`config.mk`:
```
export PLATFORM = ihp-sg13g2
export DESIGN_NAME = quotient_buffer_scheduler_flat
export DESIGN_NICKNAME = d
export VERILOG_FILES = /design/src/rtl/jfpjc_pkg.sv /design/src/rtl/quotient_buffer_scheduler_if.sv /design/src/rtl/quotient_buffer_scheduler.sv /design/src/flat_wrapper.sv
export SDC_FILE = /design/constraint.sdc
export NUM_CORES = 1
export LEC_CHECK = 0
export ABC_AREA = 1
export CAP_MARGIN = 20
export CORE_MARGIN = 35
export CORE_UTILIZATION = 38
export CTS_BUF_LIST = sg13g2_buf_16
export DETAILED_ROUTE_END_ITERATION = 10
export DONT_BUFFER_PORTS = 1
export PLACE_DENSITY_LB_ADDON = 0.12
export SLEW_MARGIN = 20
export SYNTH_ARGS = -nofsm -noshare
export SYNTH_HDL_FRONTEND = slang
export SYNTH_SLANG_ARGS = --single-unit
```
`constraint.sdc`:
```
create_clock -name clock -period 2.8 [get_ports clock]
set_clock_uncertainty 0.15 [all_clocks]
set_input_delay 0.28 -clock clock [delete_from_list [all_inputs] [get_ports clock]]
set_output_delay 0.28 -clock clock [all_outputs]
set_load 0.005 [all_outputs]
```
`src/rtl/jfpjc_pkg.sv`:
```
// Shared JPEG-pipeline definitions: quotient buffer geometry and scheduler FSM states.
package jfpjc_pkg;

  localparam int NUM_QUOTIENT_BUFFERS = 4;
  localparam int COEFFS_PER_BLOCK     = 64;

  typedef enum logic [2:0] {
    SCHED_IDLE      = 3'd0,
    SCHED_START     = 3'd1,
    SCHED_WAIT_BUSY = 3'd2,
    SCHED_RUN       = 3'd3,
    SCHED_RELEASE   = 3'd4
  } sched_state_e;

  // A buffer is complete once its last zig-zag coefficient has been written.
  function automatic logic is_fill_done(input logic valid, input logic [7:0] tag);
    return valid && (tag[5:0] == 6'(COEFFS_PER_BLOCK - 1));
  endfunction

endpackage

```
`src/rtl/quotient_buffer_scheduler_if.sv`:
```
// Divider/encoder-side signal bundle of the quotient buffer scheduler.
interface quotient_buffer_scheduler_if;

  logic       quotient_valid;
  logic [7:0] quotient_tag;
  logic       encoder_busy;
  logic       encoder_start;
  logic [1:0] encoder_buffer_sel;
  logic       dc_pred_reset;
  logic [2:0] occupancy;
  logic       producer_stall;
  logic       frame_done;
  logic [1:0] error_flags;

  modport master (
    output quotient_valid, quotient_tag, encoder_busy,
    input  encoder_start, encoder_buffer_sel, dc_pred_reset, occupancy,
           producer_stall, frame_done, error_flags
  );

  modport slave (
    input  quotient_valid, quotient_tag, encoder_busy,
    output encoder_start, encoder_buffer_sel, dc_pred_reset, occupancy,
           producer_stall, frame_done, error_flags
  );

endinterface

```
`src/rtl/quotient_buffer_scheduler.sv`:
```
// Hands filled quotient buffers to the huffman encoder in ring order and tracks frame position.
// Optional macro QUOTIENT_SCHED_OVERFLOW_DETECT_EN enables the sticky overflow flag (error_flags[0]).
//
// state           | meaning
// SCHED_IDLE      | no buffer in flight, waiting for a filled buffer
// SCHED_START     | encoder_start pulse (dc_pred_reset too on MCU 0 of a frame)
// SCHED_WAIT_BUSY | waiting for encoder_busy, retry start on timeout
// SCHED_RUN       | encoder working on encoder_buffer_sel
// SCHED_RELEASE   | buffer freed, read pointer and MCU count advance
module quotient_buffer_scheduler
  import jfpjc_pkg::*;
#(
  parameter int MCUS_PER_FRAME = 1200,
  parameter int BUSY_TIMEOUT   = 15
) (
  input logic                         clock,
  input logic                         nreset,
  quotient_buffer_scheduler_if.slave  bus
);

  localparam int MCU_W = (MCUS_PER_FRAME > 1) ? $clog2(MCUS_PER_FRAME) : 1;
  localparam int TMR_W = (BUSY_TIMEOUT > 0) ? $clog2(BUSY_TIMEOUT + 1) : 1;
  localparam logic [MCU_W-1:0] MCU_LAST = MCU_W'(MCUS_PER_FRAME - 1);
  localparam logic [TMR_W-1:0] TMR_LOAD = TMR_W'(BUSY_TIMEOUT);
  localparam logic [2:0]       OCC_FULL = 3'(NUM_QUOTIENT_BUFFERS);

  sched_state_e     state_q, state_d;
  logic [1:0]       wr_ptr_q, wr_ptr_d;
  logic [1:0]       rd_ptr_q, rd_ptr_d;
  logic [2:0]       occupancy_q, occupancy_d;
  logic [MCU_W-1:0] mcu_cnt_q, mcu_cnt_d;
  logic [TMR_W-1:0] timer_q, timer_d;
  logic             err_seq_q, err_seq_d;
  logic             frame_done_q, frame_done_d;

  logic fill_done;
  logic release_now;
  logic occ_full;
  logic occ_inc;
  logic err_ovf;

  assign fill_done   = is_fill_done(bus.quotient_valid, bus.quotient_tag);
  assign release_now = (state_q == SCHED_RELEASE);
  assign occ_full    = (occupancy_q == OCC_FULL);
  // A fill at full occupancy only lands if a buffer is freed in the same cycle.
  assign occ_inc     = fill_done && (!occ_full || release_now);

  always_comb begin
    state_d = state_q;
    timer_d = timer_q;
    unique case (state_q)
      SCHED_IDLE: begin
        if ((occupancy_q != 3'd0) || fill_done) state_d = SCHED_START;
      end
      SCHED_START: begin
        timer_d = TMR_LOAD;
        state_d = SCHED_WAIT_BUSY;
      end
      SCHED_WAIT_BUSY: begin
        if (bus.encoder_busy) begin
          timer_d = '0;
          state_d = SCHED_RUN;
        end else if (timer_q == '0) begin
          state_d = SCHED_START;
        end else begin
          timer_d = timer_q - TMR_W'(1);
        end
      end
      SCHED_RUN: begin
        if (!bus.encoder_busy) state_d = SCHED_RELEASE;
      end
      SCHED_RELEASE: begin
        state_d = SCHED_IDLE;
      end
      default: begin
        state_d = SCHED_IDLE;
      end
    endcase
  end

  always_comb begin
    wr_ptr_d     = wr_ptr_q;
    rd_ptr_d     = rd_ptr_q;
    occupancy_d  = occupancy_q;
    mcu_cnt_d    = mcu_cnt_q;
    err_seq_d    = err_seq_q;
    frame_done_d = 1'b0;

    if (fill_done) begin
      wr_ptr_d = wr_ptr_q + 2'd1;
      if (bus.quotient_tag[7:6] != wr_ptr_q) err_seq_d = 1'b1;
    end

    if (occ_inc && !release_now)      occupancy_d = occupancy_q + 3'd1;
    else if (!occ_inc && release_now) occupancy_d = occupancy_q - 3'd1;

    if (release_now) begin
      rd_ptr_d = rd_ptr_q + 2'd1;
      if (mcu_cnt_q == MCU_LAST) begin
        mcu_cnt_d    = '0;
        frame_done_d = 1'b1;
      end else begin
        mcu_cnt_d = mcu_cnt_q + MCU_W'(1);
      end
    end
  end

  always_ff @(posedge clock or negedge nreset) begin
    if (!nreset) begin
      state_q      <= SCHED_IDLE;
      wr_ptr_q     <= '0;
      rd_ptr_q     <= '0;
      occupancy_q  <= '0;
      mcu_cnt_q    <= '0;
      timer_q      <= '0;
      err_seq_q    <= 1'b0;
      frame_done_q <= 1'b0;
    end else begin
      state_q      <= state_d;
      wr_ptr_q     <= wr_ptr_d;
      rd_ptr_q     <= rd_ptr_d;
      occupancy_q  <= occupancy_d;
      mcu_cnt_q    <= mcu_cnt_d;
      timer_q      <= timer_d;
      err_seq_q    <= err_seq_d;
      frame_done_q <= frame_done_d;
    end
  end

`ifdef QUOTIENT_SCHED_OVERFLOW_DETECT_EN
  logic err_ovf_q, err_ovf_d;

  assign err_ovf_d = err_ovf_q | (fill_done & occ_full);

  always_ff @(posedge clock or negedge nreset) begin
    if (!nreset) err_ovf_q <= 1'b0;
    else         err_ovf_q <= err_ovf_d;
  end

  assign err_ovf = err_ovf_q;
`else
  assign err_ovf = 1'b0;
`endif

  assign bus.encoder_start      = (state_q == SCHED_START);
  assign bus.dc_pred_reset      = (state_q == SCHED_START) && (mcu_cnt_q == '0);
  assign bus.encoder_buffer_sel = rd_ptr_q;
  assign bus.occupancy          = occupancy_q;
  assign bus.producer_stall     = occ_full;
  assign bus.frame_done         = frame_done_q;
  assign bus.error_flags        = {err_seq_q, err_ovf};

endmodule

```
`src/flat_wrapper.sv`:
```
// flat-port wrapper written by rule: the top's interface ports become plain ports
module quotient_buffer_scheduler_flat import jfpjc_pkg::*;
#(
  parameter int MCUS_PER_FRAME = 1200,
  parameter int BUSY_TIMEOUT   = 15
)
  (clock, nreset, bus_quotient_valid, bus_quotient_tag, bus_encoder_busy, bus_encoder_start, bus_encoder_buffer_sel, bus_dc_pred_reset, bus_occupancy, bus_producer_stall, bus_frame_done, bus_error_flags);
  quotient_buffer_scheduler_if bus_i ();
  input logic clock;
  input logic nreset;
  input wire logic [$bits(bus_i.quotient_valid)-1:0] bus_quotient_valid;
  input wire logic [$bits(bus_i.quotient_tag)-1:0] bus_quotient_tag;
  input wire logic [$bits(bus_i.encoder_busy)-1:0] bus_encoder_busy;
  output wire logic [$bits(bus_i.encoder_start)-1:0] bus_encoder_start;
  output wire logic [$bits(bus_i.encoder_buffer_sel)-1:0] bus_encoder_buffer_sel;
  output wire logic [$bits(bus_i.dc_pred_reset)-1:0] bus_dc_pred_reset;
  output wire logic [$bits(bus_i.occupancy)-1:0] bus_occupancy;
  output wire logic [$bits(bus_i.producer_stall)-1:0] bus_producer_stall;
  output wire logic [$bits(bus_i.frame_done)-1:0] bus_frame_done;
  output wire logic [$bits(bus_i.error_flags)-1:0] bus_error_flags;
  assign bus_i.quotient_valid = bus_quotient_valid;
  assign bus_i.quotient_tag = bus_quotient_tag;
  assign bus_i.encoder_busy = bus_encoder_busy;
  assign bus_encoder_start = bus_i.encoder_start;
  assign bus_encoder_buffer_sel = bus_i.encoder_buffer_sel;
  assign bus_dc_pred_reset = bus_i.dc_pred_reset;
  assign bus_occupancy = bus_i.occupancy;
  assign bus_producer_stall = bus_i.producer_stall;
  assign bus_frame_done = bus_i.frame_done;
  assign bus_error_flags = bus_i.error_flags;
  quotient_buffer_scheduler #(.MCUS_PER_FRAME(MCUS_PER_FRAME), .BUSY_TIMEOUT(BUSY_TIMEOUT)) u_core (.clock(clock), .nreset(nreset), .bus(bus_i));
endmodule
```
# ---- Word-level counts from Yosys, hierarchy flattened
# Index checks and enable logic that the tools add are counted.
dict set report word_totals {
  ff_bits 27
  input_bits 12
  output_inout_bits 11
  wordCells 58
}
dict set report op_classes {
  n_addsub 6
  n_eq_ne 12
  muxes 13
  n_reduce_logical 19
}
# operator n
set ops {}
lappend ops {{$mux W3} 6}
lappend ops {{$pmux W3 S4} 1}
lappend ops {{$add A11 B1 Y11 const B} 1}
lappend ops {{$eq A11 B11 Y1 const B} 1}
lappend ops {{$logic_not A11 Y1} 1}
lappend ops {{$mux W11} 1}
lappend ops {{$mux W4} 2}
lappend ops {{$pmux W4 S2} 1}
lappend ops {{$eq A3 B2 Y1 const B} 2}
lappend ops {{$eq A3 B3 Y1 const B} 2}
lappend ops {{$eq A6 B6 Y1 const B} 1}
lappend ops {{$logic_and A1 B1 Y1} 5}
lappend ops {{$add A2 B1 Y2 const B} 2}
lappend ops {{$logic_not A4 Y1} 1}
lappend ops {{$reduce_and A2 Y1} 2}
lappend ops {{$reduce_bool A2 Y1} 2}
lappend ops {{$sub A4 B1 Y4 const B} 1}
lappend ops {{$add A3 B1 Y3 const B} 1}
lappend ops {{$eq A3 B1 Y1 const B} 1}
lappend ops {{$logic_not A1 Y1} 3}
lappend ops {{$logic_not A3 Y1} 1}
lappend ops {{$ne A3 B2 Y1 const B} 1}
lappend ops {{$ne A3 B3 Y1 const B} 1}
lappend ops {{$reduce_and A3 Y1} 1}
lappend ops {{other kinds (7)} 9}

# ---- Longest topological paths before layout
# Gate-level depths: netlist of the first run.
dict set report depth {
  ltp_word 8
  mapped_depth 8
  mapped_depth_nobuf 8
}

# ---- Worst setup path before layout of the first run
# No wires, ideal clock.
dict set report synth_path {
  path_kind {register to register}
  start {reg u_core.state_q[1]}
  end {reg u_core.mcu_cnt_q[10]}
  setup_time_ps 119
  t_arrival_ps 1030
  t_required_ps 2531
  path_slack_ps 1501
  stages_incl_launch_ff 9
  n_path_buf 0
  period_less_slack_ps 1299
  cell_sequence {dfrbpq_1 -> nor2_2 -> nand2_2 -> nor2_2 -> nand4_1 -> nor3_2 -> nand2_2 -> nand2b_2 -> nor2b_2}
}
dict set report synth_via {
  elab_chain_cells 1
}
# item line
set synth_rtl {}
lappend synth_rtl {{start: declaration} quotient_buffer_scheduler.sv:27} ;# sched_state_e state_q, state_d;
lappend synth_rtl {{start signal: assignment} quotient_buffer_scheduler.sv:119} ;# state_q <= state_d;
lappend synth_rtl {{$eq A3 B3 Y1} quotient_buffer_scheduler.sv:43} ;# assign release_now = (state_q == SCHED_RELEASE);
lappend synth_rtl {{end signal: assignment} quotient_buffer_scheduler.sv:123} ;# mcu_cnt_q <= mcu_cnt_d;
lappend synth_rtl {{end: declaration} quotient_buffer_scheduler.sv:31} ;# logic [MCU_W-1:0] mcu_cnt_q, mcu_cnt_d;
# No other way between the ends.
# A chain may end at the register's enable or synchronous reset.

# ---- Final worst setup path of the first run
# Same ends and word-level chain as after synthesis.

==> flow_summary.ini, run 1 <==
[status]
outcome = finished, final reports clean

[synth]
synth_area_per_cell_sq_um = 15.9
main_flop_type_after_synthesis = sg13g2_dfrbpq_1
synth_top_cell_by_area = sg13g2_dfrbpq_1
synth.area.top_cells = sg13g2_dfrbpq_1 (54%), sg13g2_xnor2_1 (5.4%), sg13g2_inv_1 (5.2%)
syn-cell-area_sq_mm = 0.00243
synthMostInstantiatedCell = sg13g2_dfrbpq_1
syn_inst_count = 153
yosysWarnings = 1
ys_seq_elements = 27
post-synth-top-area-fraction = 0.544
ys_seq_area_frac = 0.544
synth_top_cells_by_count = sg13g2_dfrbpq_1 (27), sg13g2_inv_1 (23), sg13g2_nand2_1 (15), sg13g2_nor2_1 (15), sg13g2_o21ai_1 (10)
postSynthNetCount = 165
synth.lib_cells_used.distinct = 24

[timing]
fin_crit_sh = 0.528
rsz0062_at_grt = false
worst_pin_slew_ns = 0.247
final_slew_viol_count = 0
drv_fanout = 0
final.setup.tns_ns = 0
finalWorstPathRequiredPeriod_ns = 1.48
setup_violations = 0
clock.fmax_mhz = 677
holdWs_ns = 0.0965
hold_viol_final = 0
slew-limit-headroom = 0.901

[finish]
multi_input_area_sq_um = 960
area_growth_syn_to_fin_pct = 8.96
final_net_count = 170
drive_gt1_frac = 0.0764
n_fill_cell = 362
antennaDiodeCount = 0
post-route-util = 0.439
seq_area_sq_mm = 0.00132

[global_routing]
track_usage = 0.0248
grt_overflow = 0
first_global_vias = 1018
pin_count_of_the_biggest_net_entering_global_routing = 28
wire_length_of_the_first_global_routing_pass_mm = 6.16
initial_antenna_violation_count = 0

[floorplan]
die_area_sq_mm = 0.0225
die_h_um = 150
taps = 0
die_width_um = 150
io-pin-count = 23
core-area_sq_mm = 0.00602
row_count = 20
initial_utilization = 0.403

[worst_setup_path]
timing_worst_setup_path_type = reg -> reg
start_kind = flop
worstPathArrival_ns = 1.34
setup.worst_path.end_class = flop
startpoint = u_core.state_q[1]$_DFFE_PN0P_
worst-endpoint-required_ns = 2.67
timing.rr.start = u_core.state_q[1]$_DFFE_PN0P_
regToRegSetupSlack_ns = 1.32
depth_of_the_worst_register_to_register_path = 8
critPathMaxFanout = 7

[place]
routabilityCongestion = 0.472
detailedPlacementHpwl_mm = 3.09
numPortBuffers = 0

[routing]
metal3_length_mm = 1.62
postRouteAntennaNets = 0
via_count = 936
drt-total-wl_mm = 3.97
drt_first_iter_violations = 68
metal4_length_um = 26
average_routed_wire_per_standard_cell_um = 25.3
post_drt_via_cell_ratio = 5.96
dr.pass1.iters = 4
number_of_remaining_drc_errors = 0
metal2_length_mm = 2.33

[clocking]
cts_hold_buf = 0
cts_tree = built
cts.repair.resized = 0
cts_setup_buffers = 0
clk_transition_reported_paths_ns = 0.02
cts_inserted_buffers = 5
cts_num_sinks = 27
ctsRootBufferMaster = sg13g2_buf_16
clkLatencyLatePin_ns = 0.13
cts_buffer_depth = 2
maximum_level_of_the_cts_h_tree = 2

[worst_hold_path]
worstHoldPathType = in -> async

[power]
comb_power_share = 0.182
power.static_leakage_uw = 0.224
p_int_uw = 1040
share_clk_of_total_power = 0.274
switchingPower_uw = 305
peakVddDrop_uv = 2040
p_sw_frac = 0.227
power_per_cell_area_mw_per_mm2 = 509
total_power_uw = 1350
sequentialPowerShare = 0.545

[flow_run]
drv_cap = 0
-- registers in the layout, indices dropped and copies added, names as in the netlist --
signal and cells:
u_core.bus.encoder_buffer_sel 2, u_core.bus.frame_done 1, u_core.bus.occupancy 3, u_core.err_seq_q 1
u_core.mcu_cnt_q 11, u_core.state_q 3, u_core.timer_q 4, u_core.wr_ptr_q 2
-- per-layer routing --
layer | track usage | share of wire
Metal5 | 0 | 0
Metal3 | 0.0390 | 0.41
Metal4 | 0 | 0.0066
Metal2 | 0.0628 | 0.59
-- stage by stage --
stage	worst slack, ns	instances	instance area (sq um)
after floorplan	1.50	153	2430
after global placement	1.40	151	2410
after detailed placement	1.33	151	2410
after CTS	1.32	157	2650
after global routing	1.19	157	2650
final	1.32	157	2650
-- logic make-up (layout without fill, tap and decap cells) --
kind of cell | count (synthesis) | in the layout | share of synthesized area
buffers and inverters | 25 | 29 | 0.0575
AO/OA/AOI/OAI | 20 | 20 | 0.0762
AND/OR/NAND/NOR | 68 | 68 | 0.247
other | 1 | 1 | 0.00299
flip-flops | 27 | 27 | 0.544
XOR/XNOR | 12 | 12 | 0.0717
-- path summary, 6_finish.rpt --
path                                                     to
min reg2reg                  u_core.wr_ptr_q[1]$_DFFE_PN0P_
min in group clock           u_core.wr_ptr_q[1]$_DFFE_PN0P_
max reg2reg                u_core.mcu_cnt_q[10]$_DFFE_PN0P_
max in group asynchronous     u_core.timer_q[2]$_DFFE_PN0P_
min                        u_core.mcu_cnt_q[10]$_DFFE_PN0P_
max                        u_core.mcu_cnt_q[10]$_DFFE_PN0P_
-- cell usage in the layout (no fill, tap or decap), drive strengths merged --
cell type and count:
nand2 17, tielo 1, buf 5, xor2 3
nor4 1, nand4 5, o21ai 10, nand3 6
or2 1, nand2b 5, a21o 1, nor3 7
a21oi 9, dfrbpq 27, nand3b 1, nor2b 8
nor2 17, inv 24, xnor2 9
-- critical path, cell delays in order, from the launching register on --
cell and delay [ns]:
sg13g2_dfrbpq_1 0.20, sg13g2_nor2_2 0.08, sg13g2_nand2_2 0.12, sg13g2_nor2_2 0.14, sg13g2_nand4_1 0.23, sg13g2_nor3_2 0.21, sg13g2_nand2_2 0.10, sg13g2_nand2b_2 0.04
sg13g2_nor2b_2 0.09
-- cell type report --
cell class	count	area share
sequential	27	0.500
multi-input combinational	100	0.363
clock buffer	5	0.0857
inverter	23	0.0473
tie	1	0.00274
clock inverter	1	0.00206
-- power groups by stage --
stage | combinational [uW] | sequential [uW] | clock [uW]
floorplan | 205 | 721 | 0
global placement | 243 | 740 | 0
CTS | 249 | 739 | 375
finish | 245 | 734 | 369
global route | 283 | 747 | 388
detailed placement | 244 | 745 | 0
No activity file was read; power rests on OpenSTA's default activity.
==> run 2, diff against run 1 <==
Clock period 2.8 ns to 1.4 ns, I/O delays scaled along.
==> run 2 against run 1 <==
Effect of this change:
- final cell count rose by 8.3%
- combinational power rose by 110%
- first-iteration DRC count fell by 22%
- maximum frequency rose by 21%
==> flow_summary.ini, run 2 (synthesis gave the netlist of run 1 again) <==
[status]
outcome = finished, final reports clean

[timing]
finalWorstPathRequiredPeriod_ns = 1.22
final.setup.tns_ns = 0
clock.fmax_mhz = 816
drv_fanout = 0
fin_crit_sh = 0.875
final_slew_viol_count = 0
rsz0062_at_grt = false
slew-limit-headroom = 0.910
hold_viol_final = 0
worst_pin_slew_ns = 0.225
setup_violations = 0

[power]
p_int_uw = 2100
switchingPower_uw = 625
peakVddDrop_uv = 4370
share_clk_of_total_power = 0.272
p_sw_frac = 0.229
power_per_cell_area_mw_per_mm2 = 991
power.static_leakage_uw = 0.219
comb_power_share = 0.191
sequentialPowerShare = 0.537

[worst_setup_path]
worst_path_dominant_cell_family = simple AND/OR/NAND/NOR gates
cpMaxStageDelayCell = sg13g2_dfrbpq_1
critical_path_buf_inv_count = 1
timing_worst_setup_path_type = reg -> reg
timing.critical_path.cells = inv_1, nand3_1, nor2_1, nor2_1, nor2b_1, nor2_1, o21ai_1, o21ai_1
critPathMaxFanout = 5
critical-path-max-stage-delay_ns = 0.20
worst-endpoint-required_ns = 1.26
timing.critical_path.mode_cell = sg13g2_nor2_1
worstPathArrival_ns = 1.08
setup.worst_path.end_class = flop
start_kind = flop

[finish]
antennaDiodeCount = 0
top_register = u_core.mcu_cnt_q
drive_gt1_frac = 0.0706
final_net_count = 183
fin_area_sq_mm = 0.00275
final_cell_mix = sg13g2_dfrbpq_1 (27), sg13g2_inv_1 (24), sg13g2_nor2_1 (15), sg13g2_nand2_1 (15), sg13g2_buf_1 (12)
largest_registers = u_core.mcu_cnt_q x11, u_core.timer_q x4
area_growth_syn_to_fin_pct = 13.2
n_fill_cell = 363
largest_register_ffs = 11
layout_commonest_cell = sg13g2_dfrbpq_1

[routing]
post_drt_via_cell_ratio = 5.77
average_routed_wire_per_standard_cell_um = 23.8
drt-total-wl_mm = 4.05
metal3_length_mm = 1.67
drt_first_iter_violations = 53
via_count = 981
metal2_length_mm = 2.30
dr.pass1.iters = 4
metal4_length_um = 73
postRouteAntennaNets = 0
number_of_remaining_drc_errors = 0

[floorplan]
io-pin-count = 23
die_area_sq_mm = 0.0225
die_h_um = 150
initial_utilization = 0.403
die_width_um = 150
core-area_sq_mm = 0.00602
row_count = 20
taps = 0

[place]
routabilityCongestion = 0.470
dpl_cell_area_sq_mm = 0.00247
detailedPlacementHpwl_mm = 3.07
numPortBuffers = 0

[clocking]
cts_inserted_buffers = 5
cts_buffer_depth = 2
clkLatencyLatePin_ns = 0.14
maximum_level_of_the_cts_h_tree = 2
cts_num_sinks = 27
cts_setup_buffers = 0
clk_transition_reported_paths_ns = 0.02
cts_tree = built
ctsRootBufferMaster = sg13g2_buf_16

[global_routing]
initial_antenna_violation_count = 0
grt_overflow = 0
pin_count_of_the_biggest_net_entering_global_routing = 28
wire_length_of_the_first_global_routing_pass_mm = 5.98
first_global_vias = 1023
track_usage = 0.0246

[worst_hold_path]
worstHoldPathType = in -> reg

[flow_run]
drv_cap = 0
## run 2: changes by cell type in the layout (fill, tap and decap cells not counted)
cell,previous run,this run
sg13g2_dlygate4sd3_1,0,1
sg13g2_buf_1,0,12
## run 2: path summary, 6_finish.rpt
path                                                 from                         endpoint  slack, ns  depth (start not counted)
setup reg to reg            u_core.state_q[2]$_DFFE_PN0P_    u_core.timer_q[0]$_DFFE_PN0P_       0.18                          8
hold / removal                           bus_encoder_busy    u_core.state_q[0]$_DFFE_PN0P_       0.06                          3
min in group asynchronous                          nreset    u_core.state_q[0]$_DFFE_PN0P_       0.63                          3
setup / recovery            u_core.state_q[2]$_DFFE_PN0P_    u_core.timer_q[0]$_DFFE_PN0P_       0.18                          8
max in group asynchronous                          nreset  u_core.mcu_cnt_q[7]$_DFFE_PN0P_       0.35                          3
hold reg to reg            u_core.wr_ptr_q[1]$_DFFE_PN0P_   u_core.wr_ptr_q[1]$_DFFE_PN0P_       0.14                          1
## run 2: stage by stage
step	setup slack [ns]	cells	total power [uW]	hold WS (ns)	util
3_5_place_dp	0.171	158	1990	0.108	0.409
4_1_cts	0.0459	165	2750	0.0558	0.451
3_3_place_gp	0.191	158	1980	0.107	0.409
6_report	0.175	170	2730	0.0638	0.457
5_1_grt	0.0546	170	2870	0.0860	0.457
2_1_floorplan	0.101	153	1850	0.0870	-
## run 2: what timing repair did
| item | CTS | global route |
|---|---|---|
| gates resized for setup | 0 | 0 |
| hold buffers | 1 | 0 |
| hold endpoints to repair | 27 | 0 |
## run 2: area by class of cell
class	instances	area (sq um)	area share
Clock buffer	5	227	0.0825
Sequential cell	27	1320	0.481
Clock inverter	1	5.44	0.00198
Multi-Input combinational cell	100	960	0.349
Inverter	23	125	0.0455
Tie cell	1	7.26	0.00264
Timing Repair Buffer	13	103	0.0376
## run 2: metal layers
layer | up-vias | share of wire | global-route usage
Metal3 | 18 | 0.41 | 0.0384
Metal4 | 0 | 0.018 | 0
Metal2 | 418 | 0.57 | 0.0626
Metal5 | - | 0 | 0
Metal1 | 545 | - | -
## run 2: worst min-delay path, cell delays in order
cell	delay (ns)
sg13g2_inv_1	0.04
sg13g2_nor2_1	0.05
sg13g2_nand2b_1	0.08
## run 2: power groups by stage
stage	clock network (uW)	logic, uW	registers, uW
floorplan	0	410	1440
global placement	0	498	1480
detailed placement	0	506	1490
CTS	755	523	1480
global route	780	602	1490
finish	741	521	1460
==> run 3, diff against run 2 <==
Settings changed: CAP_MARGIN 20 to default, PLACE_DENSITY_LB_ADDON 0.12 to 0.2.
==> run 3 against run 2 <==
Effect of this change:
- setup slack got worse by 0.018 ns
- clock power decreased by 1%
- worst hold slack improved by 0.0083 ns
- sequential power about the same
- critical path type unchanged
==> flow_summary.ini, run 3 (synthesis gave the netlist of run 1 again) <==
[status]
outcome = finished, final reports clean

[worst_setup_path]
start_kind = flop
timing_worst_setup_path_type = reg -> reg
setup.worst_path.end_class = flop
worst-endpoint-required_ns = 1.25
worstPathArrival_ns = 1.09
timing.critical_path.cells = inv_1, nand3_1, buf_1, a21oi_1, nor2b_1, nor2_1, o21ai_1, o21ai_1
cpMaxStageDelayCell = sg13g2_dfrbpq_1
timing.critical_path.mode_cell = sg13g2_o21ai_1
critical-path-max-stage-delay_ns = 0.20
critPathMaxFanout = 5

[finish]
drive_gt1_frac = 0.0719
largest_registers = u_core.mcu_cnt_q x11, u_core.timer_q x4
antennaDiodeCount = 0
top_register = u_core.mcu_cnt_q
area_growth_syn_to_fin_pct = 12.3
final_net_count = 180
n_fill_cell = 365
layout_commonest_cell = sg13g2_dfrbpq_1
largest_register_ffs = 11
final_cell_mix = sg13g2_dfrbpq_1 (27), sg13g2_inv_1 (24), sg13g2_nor2_1 (15), sg13g2_nand2_1 (15), sg13g2_o21ai_1 (10)

[timing]
finalWorstPathRequiredPeriod_ns = 1.24
clock.fmax_mhz = 804
setup_violations = 0
fin_crit_sh = 0.888
final_slew_viol_count = 0
worst_pin_slew_ns = 0.235
hold_viol_final = 0
slew-limit-headroom = 0.906
drv_fanout = 0
rsz0062_at_grt = false
final.setup.tns_ns = 0
fin_ws_ns = 0.157

[routing]
drt-total-wl_mm = 3.97
post_drt_via_cell_ratio = 5.89
drt_first_iter_violations = 32
via_count = 983
dr.pass1.iters = 3
number_of_remaining_drc_errors = 0
average_routed_wire_per_standard_cell_um = 23.8
postRouteAntennaNets = 0

[global_routing]
pin_count_of_the_biggest_net_entering_global_routing = 28
wire_length_of_the_first_global_routing_pass_mm = 5.93
first_global_vias = 924
initial_antenna_violation_count = 0
track_usage = 0.0240
grt_overflow = 0

[clocking]
clkLatencyLatePin_ns = 0.13
cts_num_sinks = 27
cts_tree = built
cts_inserted_buffers = 5
cts.repair.resized = 0
cts_setup_buffers = 0
ctsRootBufferMaster = sg13g2_buf_16
cts_buffer_depth = 2
maximum_level_of_the_cts_h_tree = 2
clk_transition_reported_paths_ns = 0.02

[floorplan]
die_area_sq_mm = 0.0225
die_h_um = 150
taps = 0
core-area_sq_mm = 0.00602
row_count = 20
initial_utilization = 0.403
die_width_um = 150
io-pin-count = 23

[place]
routabilityCongestion = 0.522
detailedPlacementHpwl_mm = 3.01
placement.setup.worst_slack_ns = 0.136
numPortBuffers = 0

[power]
power_per_cell_area_mw_per_mm2 = 997
peakVddDrop_uv = 5610
power.static_leakage_uw = 0.219

[worst_hold_path]
worstHoldPathType = in -> reg

[flow_run]
drv_cap = 0
-- run 3: area by class of cell --
type,count,area [sq um],area share
Multi-Input combinational cell,100,960,0.352
Inverter,23,125,0.0459
Timing Repair Buffer,10,81.6,0.0299
Tie cell,1,7.26,0.00266
Sequential cell,27,1320,0.485
Clock inverter,1,5.44,0.00199
Clock buffer,5,227,0.0831
-- run 3: worst max-delay path: cells and delay by family, from the launching register on --
kind | cells | cell delay, ns
and+or+nand+nor | 3 | 0.34
AOI/OAI and AO/OA | 3 | 0.22
buffers and inverters | 2 | 0.20
DFF | 1 | 0.20
-- run 3: repair_timing --
action	CTS	global route
hold buffers	1	0
hold endpoints to repair	27	0
setup endpoints to repair	0	0
-- run 3: per-stage QoR --
step / cell area [sq um] / power (uW) / hold WS [ns] / utilization / instances
floorplan: 2430 / 1850 / 0.0870 / - / 153
detailed placement: 2450 / 1990 / 0.109 / 0.407 / 156
global route: 2730 / 2870 / 0.0958 / 0.453 / 167
finish: 2730 / 2720 / 0.0721 / 0.453 / 167
global placement: 2450 / 1990 / 0.108 / 0.407 / 156
CTS: 2700 / 2750 / 0.0734 / 0.448 / 163
-- run 3: layer usage --
metal,wire [um],vias up,global-route usage
Metal5,0,-,0
Metal4,32,0,0
Metal3,2040,6,0.0440
Metal2,1900,442,0.0528
Metal1,-,535,-
-- run 3: path summary, 6_finish.rpt --
kind | startpoint | to | slack [ns] | cells past startpoint
worst max-delay path | u_core.state_q[2]$_DFFE_PN0P_ | u_core.timer_q[2]$_DFFE_PN0P_ | 0.16 | 8
worst min-delay path | bus_encoder_busy | u_core.state_q[0]$_DFFE_PN0P_ | 0.07 | 3
worst max register to register | u_core.state_q[2]$_DFFE_PN0P_ | u_core.timer_q[2]$_DFFE_PN0P_ | 0.16 | 8
worst min register to register | u_core.wr_ptr_q[1]$_DFFE_PN0P_ | u_core.wr_ptr_q[1]$_DFFE_PN0P_ | 0.14 | 1
max in group asynchronous | nreset | u_core.wr_ptr_q[0]$_DFFE_PN0P_ | 0.19 | 3
min in group asynchronous | nreset | u_core.mcu_cnt_q[4]$_DFFE_PN0P_ | 0.54 | 2
-- run 3: power breakdown --
group / switching, uW / internal (uW)
combinational: 290 / 225
clock: 210 / 522
sequential: 124 / 1350
total: 624 / 2100
